$ cat src/rtl/jesd204_tx_link_ctrl.sv
// JESD204 TX link bring-up and recovery sequencer (device-clock domain).
//
// Walks IDLE -> PHY_RST -> WAIT_PHY -> TX_START -> LINK. It releases the PHY
// reset first, then the tx datapath reset. From LINK it falls back to
// TX_START on a debounced SYNC~ request or when RDY is lost. It returns to
// PHY_RST when the PHY drops out or when PHY_RST_DONE times out.
//
// Ports:
//   clk_i           device clock, rising edge
//   rst_ni          asynchronous active-low reset
//   en_i            link enable (level)
//   phy_rst_done_i  PHY reset complete (level)
//   sync_n_i        JESD SYNC~ from the receiver
//   rdy_i           tx datapath is in the data phase
//   err_clr_i       single-cycle pulse; clears resync_cnt_o and timeout_err_o
//   phy_rst_o       PHY reset request, active-high
//   tx_rst_n_o      tx datapath reset, active-low
//   link_up_o       high only in LINK
//   state_o         current state encoding (0..4)
//   resync_cnt_o    saturating count of qualified resync events
//   timeout_err_o   sticky PHY reset timeout flag
module jesd204_tx_link_ctrl #(
    parameter int unsigned PHY_RST_CYCLES = 16,
    parameter int unsigned PHY_TIMEOUT    = 65535,
    parameter int unsigned SYNC_DEB       = 4
) (
    input  logic       clk_i,
    input  logic       rst_ni,
    input  logic       en_i,
    input  logic       phy_rst_done_i,
    input  logic       sync_n_i,
    input  logic       rdy_i,
    input  logic       err_clr_i,
    output logic       phy_rst_o,
    output logic       tx_rst_n_o,
    output logic       link_up_o,
    output logic [2:0] state_o,
    output logic [7:0] resync_cnt_o,
    output logic       timeout_err_o
);

    localparam int unsigned TmrW = $clog2(PHY_TIMEOUT + 1);
    localparam int unsigned RstW = $clog2(PHY_RST_CYCLES + 1);
    // The phase counter times both PHY_RST and WAIT_PHY, so size it for the longer one.
    localparam int unsigned CntW = (TmrW > RstW) ? TmrW : RstW;
    localparam int unsigned DebW = $clog2(SYNC_DEB + 1);

    localparam logic [CntW-1:0] RstLast = CntW'(PHY_RST_CYCLES - 1);
    localparam logic [CntW-1:0] TmoLast = CntW'(PHY_TIMEOUT - 1);
    localparam logic [DebW-1:0] DebLast = DebW'(SYNC_DEB - 1);

    typedef enum logic [2:0] {
        StIdle    = 3'd0,
        StPhyRst  = 3'd1,
        StWaitPhy = 3'd2,
        StTxStart = 3'd3,
        StLink    = 3'd4
    } state_e;

    state_e          state_q, state_d;
    logic [CntW-1:0] cnt_q, cnt_d;
    logic [DebW-1:0] deb_q, deb_d;
    logic [7:0]      resync_q, resync_d;
    logic            terr_q, terr_d;
    logic            phy_rst_q, phy_rst_d;
    logic            tx_rst_n_q, tx_rst_n_d;
    logic            link_up_q, link_up_d;
    logic            resync_evt, timeout_evt;

    // Next-state logic. Counters default to 0 so that every state entry
    // (and any exit from LINK) starts them from a clean value.
    always_comb begin
        state_d     = state_q;
        cnt_d       = '0;
        deb_d       = '0;
        resync_evt  = 1'b0;
        timeout_evt = 1'b0;

        if (state_q != StIdle && !en_i) begin
            state_d = StIdle;
        end else if ((state_q == StTxStart || state_q == StLink) && !phy_rst_done_i) begin
            // PHY lost: redo the whole reset sequence.
            state_d = StPhyRst;
        end else begin
            case (state_q)
                StIdle: begin
                    if (en_i) state_d = StPhyRst;
                end
                StPhyRst: begin
                    if (cnt_q == RstLast) state_d = StWaitPhy;
                    else                  cnt_d   = cnt_q + 1'b1;
                end
                StWaitPhy: begin
                    if (phy_rst_done_i) begin
                        state_d = StTxStart;
                    end else if (cnt_q == TmoLast) begin
                        state_d     = StPhyRst;
                        timeout_evt = 1'b1;
                    end else begin
                        cnt_d = cnt_q + 1'b1;
                    end
                end
                StTxStart: begin
                    if (rdy_i) state_d = StLink;
                end
                StLink: begin
                    // A qualified SYNC~ request outranks a plain loss of RDY.
                    if (!sync_n_i && deb_q == DebLast) begin
                        state_d    = StTxStart;
                        resync_evt = 1'b1;
                    end else if (!rdy_i) begin
                        state_d = StTxStart;
                    end else if (!sync_n_i) begin
                        deb_d = deb_q + 1'b1;
                    end
                end
                default: state_d = StIdle;
            endcase
        end
    end

    // Error bookkeeping; a clear pulse drops any event in the same cycle.
    always_comb begin
        resync_d = resync_q;
        terr_d   = terr_q;
        if (err_clr_i) begin
            resync_d = '0;
            terr_d   = 1'b0;
        end else begin
            if (resync_evt && resync_q != 8'hff) resync_d = resync_q + 8'd1;
            if (timeout_evt)                     terr_d   = 1'b1;
        end
    end

    // Outputs are decoded from the next state and registered, so they line up
    // with state_q and carry no combinational glitches.
    always_comb begin
        phy_rst_d  = (state_d == StIdle) || (state_d == StPhyRst);
        tx_rst_n_d = (state_d == StTxStart) || (state_d == StLink);
        link_up_d  = (state_d == StLink);
    end

    always_ff @(posedge clk_i or negedge rst_ni) begin
        if (!rst_ni) begin
            state_q    <= StIdle;
            cnt_q      <= '0;
            deb_q      <= '0;
            resync_q   <= '0;
            terr_q     <= 1'b0;
            phy_rst_q  <= 1'b1;
            tx_rst_n_q <= 1'b0;
            link_up_q  <= 1'b0;
        end else begin
            state_q    <= state_d;
            cnt_q      <= cnt_d;
            deb_q      <= deb_d;
            resync_q   <= resync_d;
            terr_q     <= terr_d;
            phy_rst_q  <= phy_rst_d;
            tx_rst_n_q <= tx_rst_n_d;
            link_up_q  <= link_up_d;
        end
    end

    assign state_o       = state_q;
    assign phy_rst_o     = phy_rst_q;
    assign tx_rst_n_o    = tx_rst_n_q;
    assign link_up_o     = link_up_q;
    assign resync_cnt_o  = resync_q;
    assign timeout_err_o = terr_q;

endmodule
$ cat config.mk
export PLATFORM = ihp-sg13g2
export DESIGN_NAME = jesd204_tx_link_ctrl
export DESIGN_NICKNAME = d
export VERILOG_FILES = /design/src/rtl/jesd204_tx_link_ctrl.sv
export SDC_FILE = /design/constraint.sdc
export NUM_CORES = 1
export LEC_CHECK = 0
export ABC_CLOCK_PERIOD_IN_PS = 2700
export BUFFER_PORTS_ARGS = -buffer_cell sg13g2_buf_2
export CAP_MARGIN = 20
export CORE_MARGIN = 20
export CORE_UTILIZATION = 44
export CTS_BUF_LIST = sg13g2_buf_8
export DETAILED_ROUTE_END_ITERATION = 10
export MAX_ROUTING_LAYER = Metal4
export PLACE_DENSITY = 0.69
export SYNTH_ARGS = -nofsm -noshare
export SYNTH_HDL_FRONTEND = slang
export SYNTH_SLANG_ARGS = --single-unit
$ cat constraint.sdc
create_clock -name clk_i -period 2.7 [get_ports clk_i]
set_input_delay 0 -clock clk_i [delete_from_list [all_inputs] [get_ports clk_i]]
set_output_delay 0 -clock clk_i [all_outputs]
set_load 0.03 [all_outputs]
# Word-level counts from Yosys, hierarchy flattened
# Cells that the tools add are included.
dict set report totals {
  regBits 34
  inputBits 7
  output_inout_bits 15
  word_cells 72
}
dict set report classes {
  n_addsub 3
  eq_ne 11
  muxes 35
  n_reduce_logical 15
}
# cell n
set ops {}
lappend ops {{two-way mux 16 bit} 5}
lappend ops {{two-way mux 3 bit} 15}
lappend ops {{one-hot mux 16 bit (2 select lines)} 1}
lappend ops {{adder 16 x 1 -> 16 bit, second input constant} 1}
lappend ops {{equality test 16 bit, second input constant} 1}
lappend ops {{equality test 16 x 4 -> 1 bit, second input constant} 1}
lappend ops {{two-way mux 8 bit} 2}
lappend ops {{one-hot mux 3 bit (5 select lines)} 1}
lappend ops {{equality test 3 x 2 -> 1 bit, second input constant} 4}
lappend ops {{two-way mux 1 bit} 11}
lappend ops {{adder 8 x 1 -> 8 bit, second input constant} 1}
lappend ops {{!= test 8 bit, second input constant} 1}
lappend ops {{equality test 3 x 1 -> 1 bit, second input constant} 2}
lappend ops {{equality test 3 bit, second input constant} 2}
lappend ops {{logical NOT 3 bit} 2}
lappend ops {{logical AND 1 bit} 4}
lappend ops {{nonzero test 2 bit} 2}
lappend ops {{adder 3 x 1 -> 3 bit, second input constant} 1}
lappend ops {{logical NOT 1 bit} 3}
lappend ops {{logical OR 1 bit} 3}
lappend ops {{nonzero test 3 bit} 1}

# Logic depth before layout (Yosys ltp)
# Gate-level depths: netlist of run 1.
dict set report depth {
  ltp_word 9
  depth_mapped 7
  mapped_depth_nobuf 5
}

# Worst setup path before layout of run 1
# No wires, ideal clock.
dict set report synth_path {
  path_kind {register -> register}
  from {register state_q[0], in the netlist state_o[0]}
  to {register resync_q[4], in the netlist resync_cnt_o[4]}
  setup_time_ns 0.122
  arrival_time_ns 1.206
  required_time_ns 2.578
  path_slack_ns 1.372
  path_stages_with_launch 7
  path_buffers 1
  synth_period_minus_slack_ns 1.328
  path_cell_list {dfrbpq_1 -> buf_16 -> nor2_2 -> nand4_1 -> or4_1 -> nor2_2 -> mux2_1}
}
dict set report synth_via {
  elab_chain_cells 7
  elab_cells_between_ends 11
  classes_between {eq/ne (2); mux (3); reduce/logical (6)}
}
# element line_no
set synth_lines {}
lappend synth_lines {{start: declaration} 60} ;# state_e state_q, state_d;
lappend synth_lines {{start signal: assignment} 145} ;# state_q <= StIdle;
lappend synth_lines {{start signal: assignment} 154} ;# state_q <= state_d;
lappend synth_lines {{equality test 3 x 2 -> 1 bit or equality test 3 bit (tied branches)} {81, 85}}
lappend synth_lines {{logical OR 1 bit} 81} ;# end else if ((state_q == StTxStart || state_q == StLink) && !phy_rst_done_i) begin
lappend synth_lines {{logical AND 1 bit} 81}
lappend synth_lines {{two-way mux 1 bit} 81}
lappend synth_lines {{two-way mux 1 bit *} 79} ;# if (state_q != StIdle && !en_i) begin
lappend synth_lines {{logical AND 1 bit *} 130} ;# if (resync_evt && resync_q != 8'hff) resync_d = resync_q + 8'd1;
lappend synth_lines {{nonzero test 2 bit (no line) *} --}
lappend synth_lines {{end signal: assignment} 157} ;# resync_q <= resync_d;
lappend synth_lines {{end: declaration} 63} ;# logic [7:0] resync_q, resync_d;
# Every way passes the cells marked *; elsewhere a longest branch is shown, timed or not.
# A chain may end at the register's enable or synchronous reset.

# Worst setup path after layout of run 1
dict set report layout_path {
  from {register cnt_q[4]}
  to {register cnt_q[9]}
}
dict set report layout_via {
  elab_chain_cells 6
  elab_cells_between_ends 9
  classes_between {add/sub (1); eq/ne (2); mux (6)}
}
# element line_no
set layout_lines {}
lappend layout_lines {{start: declaration} 61} ;# logic [CntW-1:0] cnt_q, cnt_d;
lappend layout_lines {{start signal: assignment} 155} ;# cnt_q <= cnt_d;
lappend layout_lines {{adder 16 x 1 -> 16 bit or equality test 16 bit (tied branches)} {91, 100, 96}}
lappend layout_lines {{two-way mux 16 bit} 96} ;# end else if (cnt_q == TmoLast) begin
lappend layout_lines {{two-way mux 16 bit} 94} ;# if (phy_rst_done_i) begin
lappend layout_lines {{one-hot mux 16 bit (2 select lines) *} 85} ;# case (state_q)
lappend layout_lines {{two-way mux 16 bit *} 81}
lappend layout_lines {{two-way mux 16 bit *} 79}
lappend layout_lines {{via cnt_d[9]} 61}
# The timed path passes the listed nets; every way through them passes the cells marked *.

==> impl_metrics.xml, run 1 <==
<?xml version="1.0" encoding="UTF-8"?>
<metrics>
  <group name="status">
    <metric name="status" unit="">finished clean</metric>
  </group>
  <group name="sta">
    <metric name="finalCriticalPeriod" unit="ns">1.66</metric>
    <metric name="unrepaired_setup_endpoints_after_global_routing" unit="">false</metric>
    <metric name="tightest_slew" unit="ns">0.464</metric>
    <metric name="setup_slack" unit="ns">1.04</metric>
    <metric name="timing.fmax" unit="MHz">604</metric>
    <metric name="timing.setup.tns" unit="ns">0</metric>
    <metric name="slew_viol_final" unit="">0</metric>
    <metric name="final.period_utilization" unit="%">61.3</metric>
    <metric name="fin_worst_skew" unit="ns">0.00144</metric>
    <metric name="hold_violations_final" unit="">0</metric>
    <metric name="final-setup-viol-count" unit="">0</metric>
    <metric name="fanout_violations" unit="">0</metric>
    <metric name="slew_headroom" unit="%">81.5</metric>
  </group>
  <group name="yosys">
    <metric name="synth_cell_types" unit="">32</metric>
    <metric name="netlist_instances" unit="">205</metric>
    <metric name="syn-mean-instance-area" unit="sq um">16.3</metric>
    <metric name="seq_area_frac_synth" unit="%">48.3</metric>
    <metric name="ys.flop_type" unit="">sg13g2_dfrbpq_1</metric>
    <metric name="yosys_register_bits" unit="">33</metric>
    <metric name="number_of_nets_produced_by_synthesis" unit="">212</metric>
    <metric name="syn_area" unit="sq um">3350</metric>
    <metric name="synth_warnings" unit="">1</metric>
  </group>
  <group name="detailed_routing">
    <metric name="wirelength" unit="um">5280</metric>
    <metric name="vias" unit="">1454</metric>
    <metric name="avgViaCountPerCell" unit="">5.86</metric>
    <metric name="1st_pass_router_iterations" unit="">4</metric>
    <metric name="detail_route.drc_violations" unit="">0</metric>
    <metric name="detail-route-antenna-nets" unit="">0</metric>
    <metric name="drt_iter0_markers" unit="">53</metric>
    <metric name="wl_per_cell" unit="um">21.3</metric>
  </group>
  <group name="global_routing">
    <metric name="largest_net_degree_at_the_start_of_global_routing" unit="">9</metric>
    <metric name="grt.overflow.total" unit="">0</metric>
    <metric name="grt_pass1_wl" unit="um">8760</metric>
    <metric name="gr-usage-all-layers" unit="%">6.80</metric>
    <metric name="antenna_found_initial" unit="">0</metric>
    <metric name="via_count_of_the_first_global_routing_pass" unit="">1519</metric>
  </group>
  <group name="cts">
    <metric name="cts-htree-levels" unit="">3</metric>
    <metric name="post-cts-setup-buffers" unit="">0</metric>
    <metric name="cts_inserted_buffers" unit="">9</metric>
    <metric name="clkLatencyLatePin" unit="ns">0.17</metric>
    <metric name="clkTransAtPathRegs" unit="ns">0.03</metric>
    <metric name="tritoncts" unit="">done</metric>
    <metric name="root_buffer" unit="">sg13g2_buf_8</metric>
    <metric name="cts_sinks" unit="">33</metric>
    <metric name="worst_case_clock_buffer_depth" unit="">2</metric>
  </group>
  <group name="floorplan">
    <metric name="io_pins" unit="">22</metric>
    <metric name="die_w" unit="um">127</metric>
    <metric name="initial_core_util" unit="%">46.3</metric>
    <metric name="dieArea" unit="sq um">16200</metric>
    <metric name="std_cell_rows" unit="">22</metric>
    <metric name="core_area" unit="sq um">7220</metric>
    <metric name="fp.dieH" unit="um">127</metric>
    <metric name="floorplan.tapcells" unit="">0</metric>
  </group>
  <group name="cells_and_area">
    <metric name="antennaDiodeCount" unit="">0</metric>
    <metric name="layout_common_cells" unit="">sg13g2_dfrbpq_1 (33), sg13g2_nor2_1 (25), sg13g2_buf_2 (21)</metric>
    <metric name="final-seq-area" unit="sq um">1620</metric>
    <metric name="multiInputGateArea" unit="sq um">1550</metric>
    <metric name="area_growth" unit="%">13.1</metric>
    <metric name="finalInstanceArea" unit="sq um">3780</metric>
    <metric name="n_fill_cell" unit="">422</metric>
    <metric name="layout-drive-gt1-share" unit="%">19.0</metric>
    <metric name="finalNetCount" unit="">250</metric>
    <metric name="layout_commonest_cell" unit="">sg13g2_dfrbpq_1</metric>
  </group>
  <group name="flow_run">
    <metric name="max_cap_violations" unit="">0</metric>
  </group>
  <group name="worst_setup_path">
    <metric name="end_kind" unit="">register</metric>
    <metric name="cp_data_arrival_time" unit="ns">1.69</metric>
    <metric name="worst-path-max-fanout" unit="">8</metric>
    <metric name="ff2ff_setup_slack" unit="ns">1.04</metric>
    <metric name="reg2reg_depth" unit="">6</metric>
    <metric name="timing_worst_setup_path_type" unit="">register to register</metric>
    <metric name="worstSetupStartpointType" unit="">register</metric>
    <metric name="data_required_time_at_the_worst_endpoint" unit="ns">2.73</metric>
  </group>
  <group name="min_path">
    <metric name="worstHoldPathCells" unit="">3</metric>
    <metric name="min-delay-path-class" unit="">input port to register</metric>
  </group>
  <group name="power">
    <metric name="power_per_cell_area" unit="nW/um^2">322</metric>
    <metric name="leakage" unit="nW">231</metric>
    <metric name="ir_drop" unit="mV">2.08</metric>
    <metric name="design_power_total" unit="mW">1.22</metric>
  </group>
  <group name="placed_design">
    <metric name="placed_cell_area" unit="sq um">3520</metric>
    <metric name="post_dp_hpwl" unit="um">4100</metric>
    <metric name="routabilityCongestion" unit="">0.567</metric>
    <metric name="dpl_worst_slack" unit="ns">1.04</metric>
    <metric name="numPortBuffers" unit="">21</metric>
  </group>
</metrics>
==> final timing paths <==
| check | start | endpoint |
|---|---|---|
| setup / recovery | cnt_q[4] | cnt_q[9] |
| hold / removal | rdy_i | link_up_o |
| setup reg to reg | cnt_q[4] | cnt_q[9] |
| hold reg to reg | deb_q[0] | deb_q[0] |
| max in group asynchronous | rst_ni | resync_cnt_o[4] |
| min in group asynchronous | rst_ni | cnt_q[15] |
==> registers in the layout, indices dropped and copies added (netlist names) <==
register	cells
tx_rst_n_o	1
phy_rst_o	1
resync_cnt_o	8
link_up_o	1
deb_q	3
cnt_q	16
timeout_err_o	1
state_o	2
==> metal layers <==
| metal | track usage [%] | vias up | wire, um | share of wire, % |
|---|---|---|---|---|
| Metal3 | 8.20 | 17 | 2400 | 46 |
| Metal1 | - | 810 | - | - |
| Metal4 | 0 | 0 | 69 | 1.3 |
| Metal5 | - | - | 0 | 0 |
| Metal2 | 11.7 | 627 | 2810 | 53 |
==> layout make-up <==
cell class | instances | area share, %
Clock inverter | 7 | 1.01
Sequential cell | 33 | 42.7
Timing Repair Buffer | 34 | 7.77
Multi-Input combinational cell | 152 | 41.0
Clock buffer | 9 | 5.61
Inverter | 13 | 1.87
==> critical path, stage by stage (launching register included) <==
cell             delay, ns
sg13g2_dfrbpq_1       0.23
sg13g2_nand4_1        0.21
sg13g2_nor4_2         0.19
sg13g2_a21oi_2        0.11
sg13g2_o21ai_1        0.39
sg13g2_buf_1          0.30
sg13g2_nor3_1         0.09
==> timing repair <==
| action | in CTS | in global routing |
|---|---|---|
| hold buffers | 1 | 0 |
| gates resized for setup | 0 | 0 |
| endpoints found under the hold margin | 4 | 0 |
==> cell usage after synthesis (5+ instances only) <==
cell	n	area, sq um
sg13g2_xnor2_1	6	87.1
sg13g2_dfrbpq_1	33	1620
sg13g2_nand4_1	7	76.2
sg13g2_inv_1	13	70.8
sg13g2_o21ai_1	11	99.8
sg13g2_nand2b_1	7	63.5
sg13g2_nor3_1	7	63.5
sg13g2_nor2_2	12	131
sg13g2_xor2_1	9	131
sg13g2_nor2_1	25	181
sg13g2_nand2_1	12	87.1
sg13g2_and2_1	5	45.4
sg13g2_nand3_1	9	81.6
sg13g2_nor2b_1	7	63.5
sg13g2_a21oi_1	10	90.7
==> logic make-up (layout without fill, tap and decap cells) <==
logic type	count (synthesis)	in the layout	share of synthesized area, %
xor gates and xnor gates	15	15	6.51
DFF	33	33	48.3
and+or+nand+nor	108	108	30.9
muxes	2	2	1.08
AOI/OAI and AO/OA	27	27	7.91
buffers and inverters	20	63	5.31
==> power breakdown <==
group | switching, mW | internal (mW)
sequential | 0.0133 | 0.683
combinational | 0.0839 | 0.0446
clock | 0.140 | 0.252
total | 0.237 | 0.980
==> per-stage QoR <==
| stage | utilization [%] | hold slack (ns) | std cells |
|---|---|---|---|
| 2_1_floorplan | - | 0.0970 | 205 |
| 3_3_place_gp | 48.7 | 0.157 | 231 |
| 3_5_place_dp | 48.7 | 0.160 | 231 |
| 4_1_cts | 52.4 | 0.0360 | 248 |
| 5_1_grt | 52.4 | 0.0476 | 248 |
| 6_report | 52.4 | 0.0479 | 248 |
(Power assumes the default switching activity.)
==> inputs of run 2 (changes only) <==
--- a/config.mk
+++ b/config.mk
@@ -5,7 +5,7 @@
 export SDC_FILE = /design/constraint.sdc
 export NUM_CORES = 1
 export LEC_CHECK = 0
-export ABC_CLOCK_PERIOD_IN_PS = 2700
+export ABC_CLOCK_PERIOD_IN_PS = 1400
 export BUFFER_PORTS_ARGS = -buffer_cell sg13g2_buf_2
 export CAP_MARGIN = 20
 export CORE_MARGIN = 20
@@ -13,7 +13,7 @@
 export CTS_BUF_LIST = sg13g2_buf_8
 export DETAILED_ROUTE_END_ITERATION = 10
 export MAX_ROUTING_LAYER = Metal4
-export PLACE_DENSITY = 0.69
+export PLACE_DENSITY = 0.72
 export SYNTH_ARGS = -nofsm -noshare
 export SYNTH_HDL_FRONTEND = slang
 export SYNTH_SLANG_ARGS = --single-unit
==> constraint.sdc (replaced) <==
create_clock -name clk_i -period 1.4 [get_ports clk_i]
set_input_delay 0 -clock clk_i [delete_from_list [all_inputs] [get_ports clk_i]]
set_output_delay 0 -clock clk_i [all_outputs]
set_load 0.03 [all_outputs]
==> impl_metrics.xml, run 2 (same netlist as run 1, synthesis figures left out) <==
<?xml version="1.0" encoding="UTF-8"?>
<metrics>
  <group name="placed_design">
    <metric name="post_dp_hpwl" unit="um">4130</metric>
    <metric name="numPortBuffers" unit="">21</metric>
    <metric name="routabilityCongestion" unit="">0.567</metric>
  </group>
  <group name="cts">
    <metric name="worst_case_clock_buffer_depth" unit="">2</metric>
    <metric name="root_buffer" unit="">sg13g2_buf_8</metric>
    <metric name="tritoncts" unit="">done</metric>
    <metric name="clkLatencyLatePin" unit="ns">0.17</metric>
    <metric name="cts-htree-levels" unit="">3</metric>
    <metric name="cts_sinks" unit="">33</metric>
    <metric name="cts_inserted_buffers" unit="">9</metric>
    <metric name="clkTransAtPathRegs" unit="ns">0.03</metric>
  </group>
  <group name="global_routing">
    <metric name="largest_net_degree_at_the_start_of_global_routing" unit="">9</metric>
    <metric name="via_count_of_the_first_global_routing_pass" unit="">1459</metric>
    <metric name="grt_pass1_wl" unit="um">8480</metric>
    <metric name="antenna_found_initial" unit="">0</metric>
    <metric name="gr-usage-all-layers" unit="%">6.65</metric>
    <metric name="grt.overflow.total" unit="">0</metric>
  </group>
  <group name="sta">
    <metric name="fin_worst_skew" unit="ns">0.00306</metric>
    <metric name="slew_headroom" unit="%">86.9</metric>
    <metric name="unrepaired_setup_endpoints_after_global_routing" unit="">false</metric>
    <metric name="hold_violations_final" unit="">0</metric>
    <metric name="final.period_utilization" unit="%">90.2</metric>
    <metric name="final-setup-viol-count" unit="">0</metric>
    <metric name="tightest_slew" unit="ns">0.328</metric>
    <metric name="finalCriticalPeriod" unit="ns">1.26</metric>
    <metric name="timing.fmax" unit="MHz">792</metric>
    <metric name="timing.setup.tns" unit="ns">0</metric>
    <metric name="fanout_violations" unit="">0</metric>
    <metric name="slew_viol_final" unit="">0</metric>
  </group>
  <group name="floorplan">
    <metric name="initial_core_util" unit="%">46.3</metric>
    <metric name="io_pins" unit="">22</metric>
    <metric name="dieArea" unit="sq um">16200</metric>
    <metric name="core_area" unit="sq um">7220</metric>
    <metric name="floorplan.tapcells" unit="">0</metric>
    <metric name="std_cell_rows" unit="">22</metric>
    <metric name="die_w" unit="um">127</metric>
    <metric name="fp.dieH" unit="um">127</metric>
  </group>
  <group name="detailed_routing">
    <metric name="vias" unit="">1455</metric>
    <metric name="detail-route-antenna-nets" unit="">0</metric>
    <metric name="detail_route.drc_violations" unit="">0</metric>
    <metric name="wirelength" unit="um">5360</metric>
    <metric name="drt_iter0_markers" unit="">44</metric>
    <metric name="1st_pass_router_iterations" unit="">4</metric>
    <metric name="avgViaCountPerCell" unit="">5.77</metric>
    <metric name="wl_per_cell" unit="um">21.3</metric>
  </group>
  <group name="worst_setup_path">
    <metric name="crit_chain" unit="">nand4_1, nor4_2, a21oi_2, o21ai_1, buf_2, nor3_1</metric>
    <metric name="end_kind" unit="">register</metric>
    <metric name="reg2reg_depth" unit="">6</metric>
    <metric name="ff2ff_setup_slack" unit="ns">0.14</metric>
    <metric name="cp_data_arrival_time" unit="ns">1.30</metric>
    <metric name="crit_path_max_incr_delay" unit="ns">0.22</metric>
    <metric name="worstSetupStartpointType" unit="">register</metric>
    <metric name="cp_slowest_cell" unit="">sg13g2_dfrbpq_1</metric>
    <metric name="data_required_time_at_the_worst_endpoint" unit="ns">1.44</metric>
    <metric name="timing_worst_setup_path_type" unit="">register to register</metric>
    <metric name="worst-path-max-fanout" unit="">7</metric>
  </group>
  <group name="min_path">
    <metric name="min-delay-path-class" unit="">input port to async pin</metric>
  </group>
  <group name="cells_and_area">
    <metric name="antennaDiodeCount" unit="">0</metric>
    <metric name="finish.utilization" unit="%">52.8</metric>
    <metric name="largest_register_ffs" unit="">16</metric>
    <metric name="largest-register" unit="">cnt_q</metric>
    <metric name="layout_common_cells" unit="">sg13g2_dfrbpq_1 (33), sg13g2_nor2_1 (25), sg13g2_buf_2 (23)</metric>
    <metric name="layout_commonest_cell" unit="">sg13g2_dfrbpq_1</metric>
    <metric name="finalNetCount" unit="">254</metric>
    <metric name="n_fill_cell" unit="">425</metric>
    <metric name="layout-drive-gt1-share" unit="%">19.4</metric>
    <metric name="area_growth" unit="%">14.0</metric>
  </group>
  <group name="power">
    <metric name="power_per_cell_area" unit="nW/um^2">619</metric>
    <metric name="leakage" unit="nW">229</metric>
    <metric name="ir_drop" unit="mV">7.49</metric>
  </group>
  <group name="status">
    <metric name="status" unit="">finished clean</metric>
  </group>
  <group name="flow_run">
    <metric name="max_cap_violations" unit="">0</metric>
  </group>
</metrics>
==> run 2: changes by cell type in the layout (fill, tap and decap cells not counted) <==
cell | before | now
sg13g2_buf_2 | 21 | 23
sg13g2_buf_1 | 12 | 14
==> run 2: power by group <==
part	internal [mW]	switching (mW)	total (mW)
clock network	0.486	0.271	0.757
logic	0.0959	0.170	0.266
registers	1.32	0.0202	1.34
total	1.90	0.461	2.36
==> run 2: path summary, 6_finish.rpt <==
check                               from         to
worst max-delay path            cnt_q[5]   cnt_q[9]
max in group asynchronous         rst_ni   cnt_q[0]
worst min-delay path              rst_ni  cnt_q[12]
worst max register to register  cnt_q[5]   cnt_q[9]
worst min register to register  deb_q[0]   deb_q[0]
min in group clk_i                 rdy_i  link_up_o
==> run 2: per-layer routing <==
layer   vias up  GRT usage, %  wire [um]  part of all wire [%]
Metal1      811             -          -                     -
Metal2      621          12.3       2930                    55
Metal3       23          7.42       2330                    43
Metal5        -             -          0                     0
Metal4        0             0        103                   1.9
==> run 2: per-stage QoR <==
stage | worst slack [ns] | power, mW | hold slack (ns) | cell area [sq um] | instances
global placement | 0.146 | 1.61 | 0.141 | 3550 | 235
detailed placement | 0.0654 | 1.61 | 0.143 | 3550 | 235
finish | 0.138 | 2.36 | 0.0438 | 3820 | 252
global route | 0.00649 | 2.44 | 0.0470 | 3820 | 252
CTS | 0.0545 | 2.37 | 0.0419 | 3810 | 252
floorplan | 0.0720 | 1.60 | 0.0970 | 3350 | 205
==> run 2: final cells by class <==
class | instances | area [sq um] | share of cell area [%]
repair buffers | 38 | 327 | 8.56
flip-flops and latches | 33 | 1620 | 42.4
inverters | 13 | 70.8 | 1.85
multi-input cells | 152 | 1550 | 40.7
clock inverters | 7 | 38.1 | 0.999
clock buffers | 9 | 212 | 5.56
==> run 2: critical path: cells and delay by family (launching register included) <==
kind                   cells  cell delay (ns)
buffers and inverters      1             0.17
AND/OR/NAND/NOR            3             0.49
flip-flops                 1             0.22
AO/OA/AOI/OAI              2             0.24
==> run 2: repair_timing <==
action | in CTS | in global routing
hold buffers | 1 | 0
gates resized for setup | 0 | 2
setup buffers | 0 | 0
endpoints found under the hold margin | 3 | 0
endpoints found under the setup margin | 0 | 15
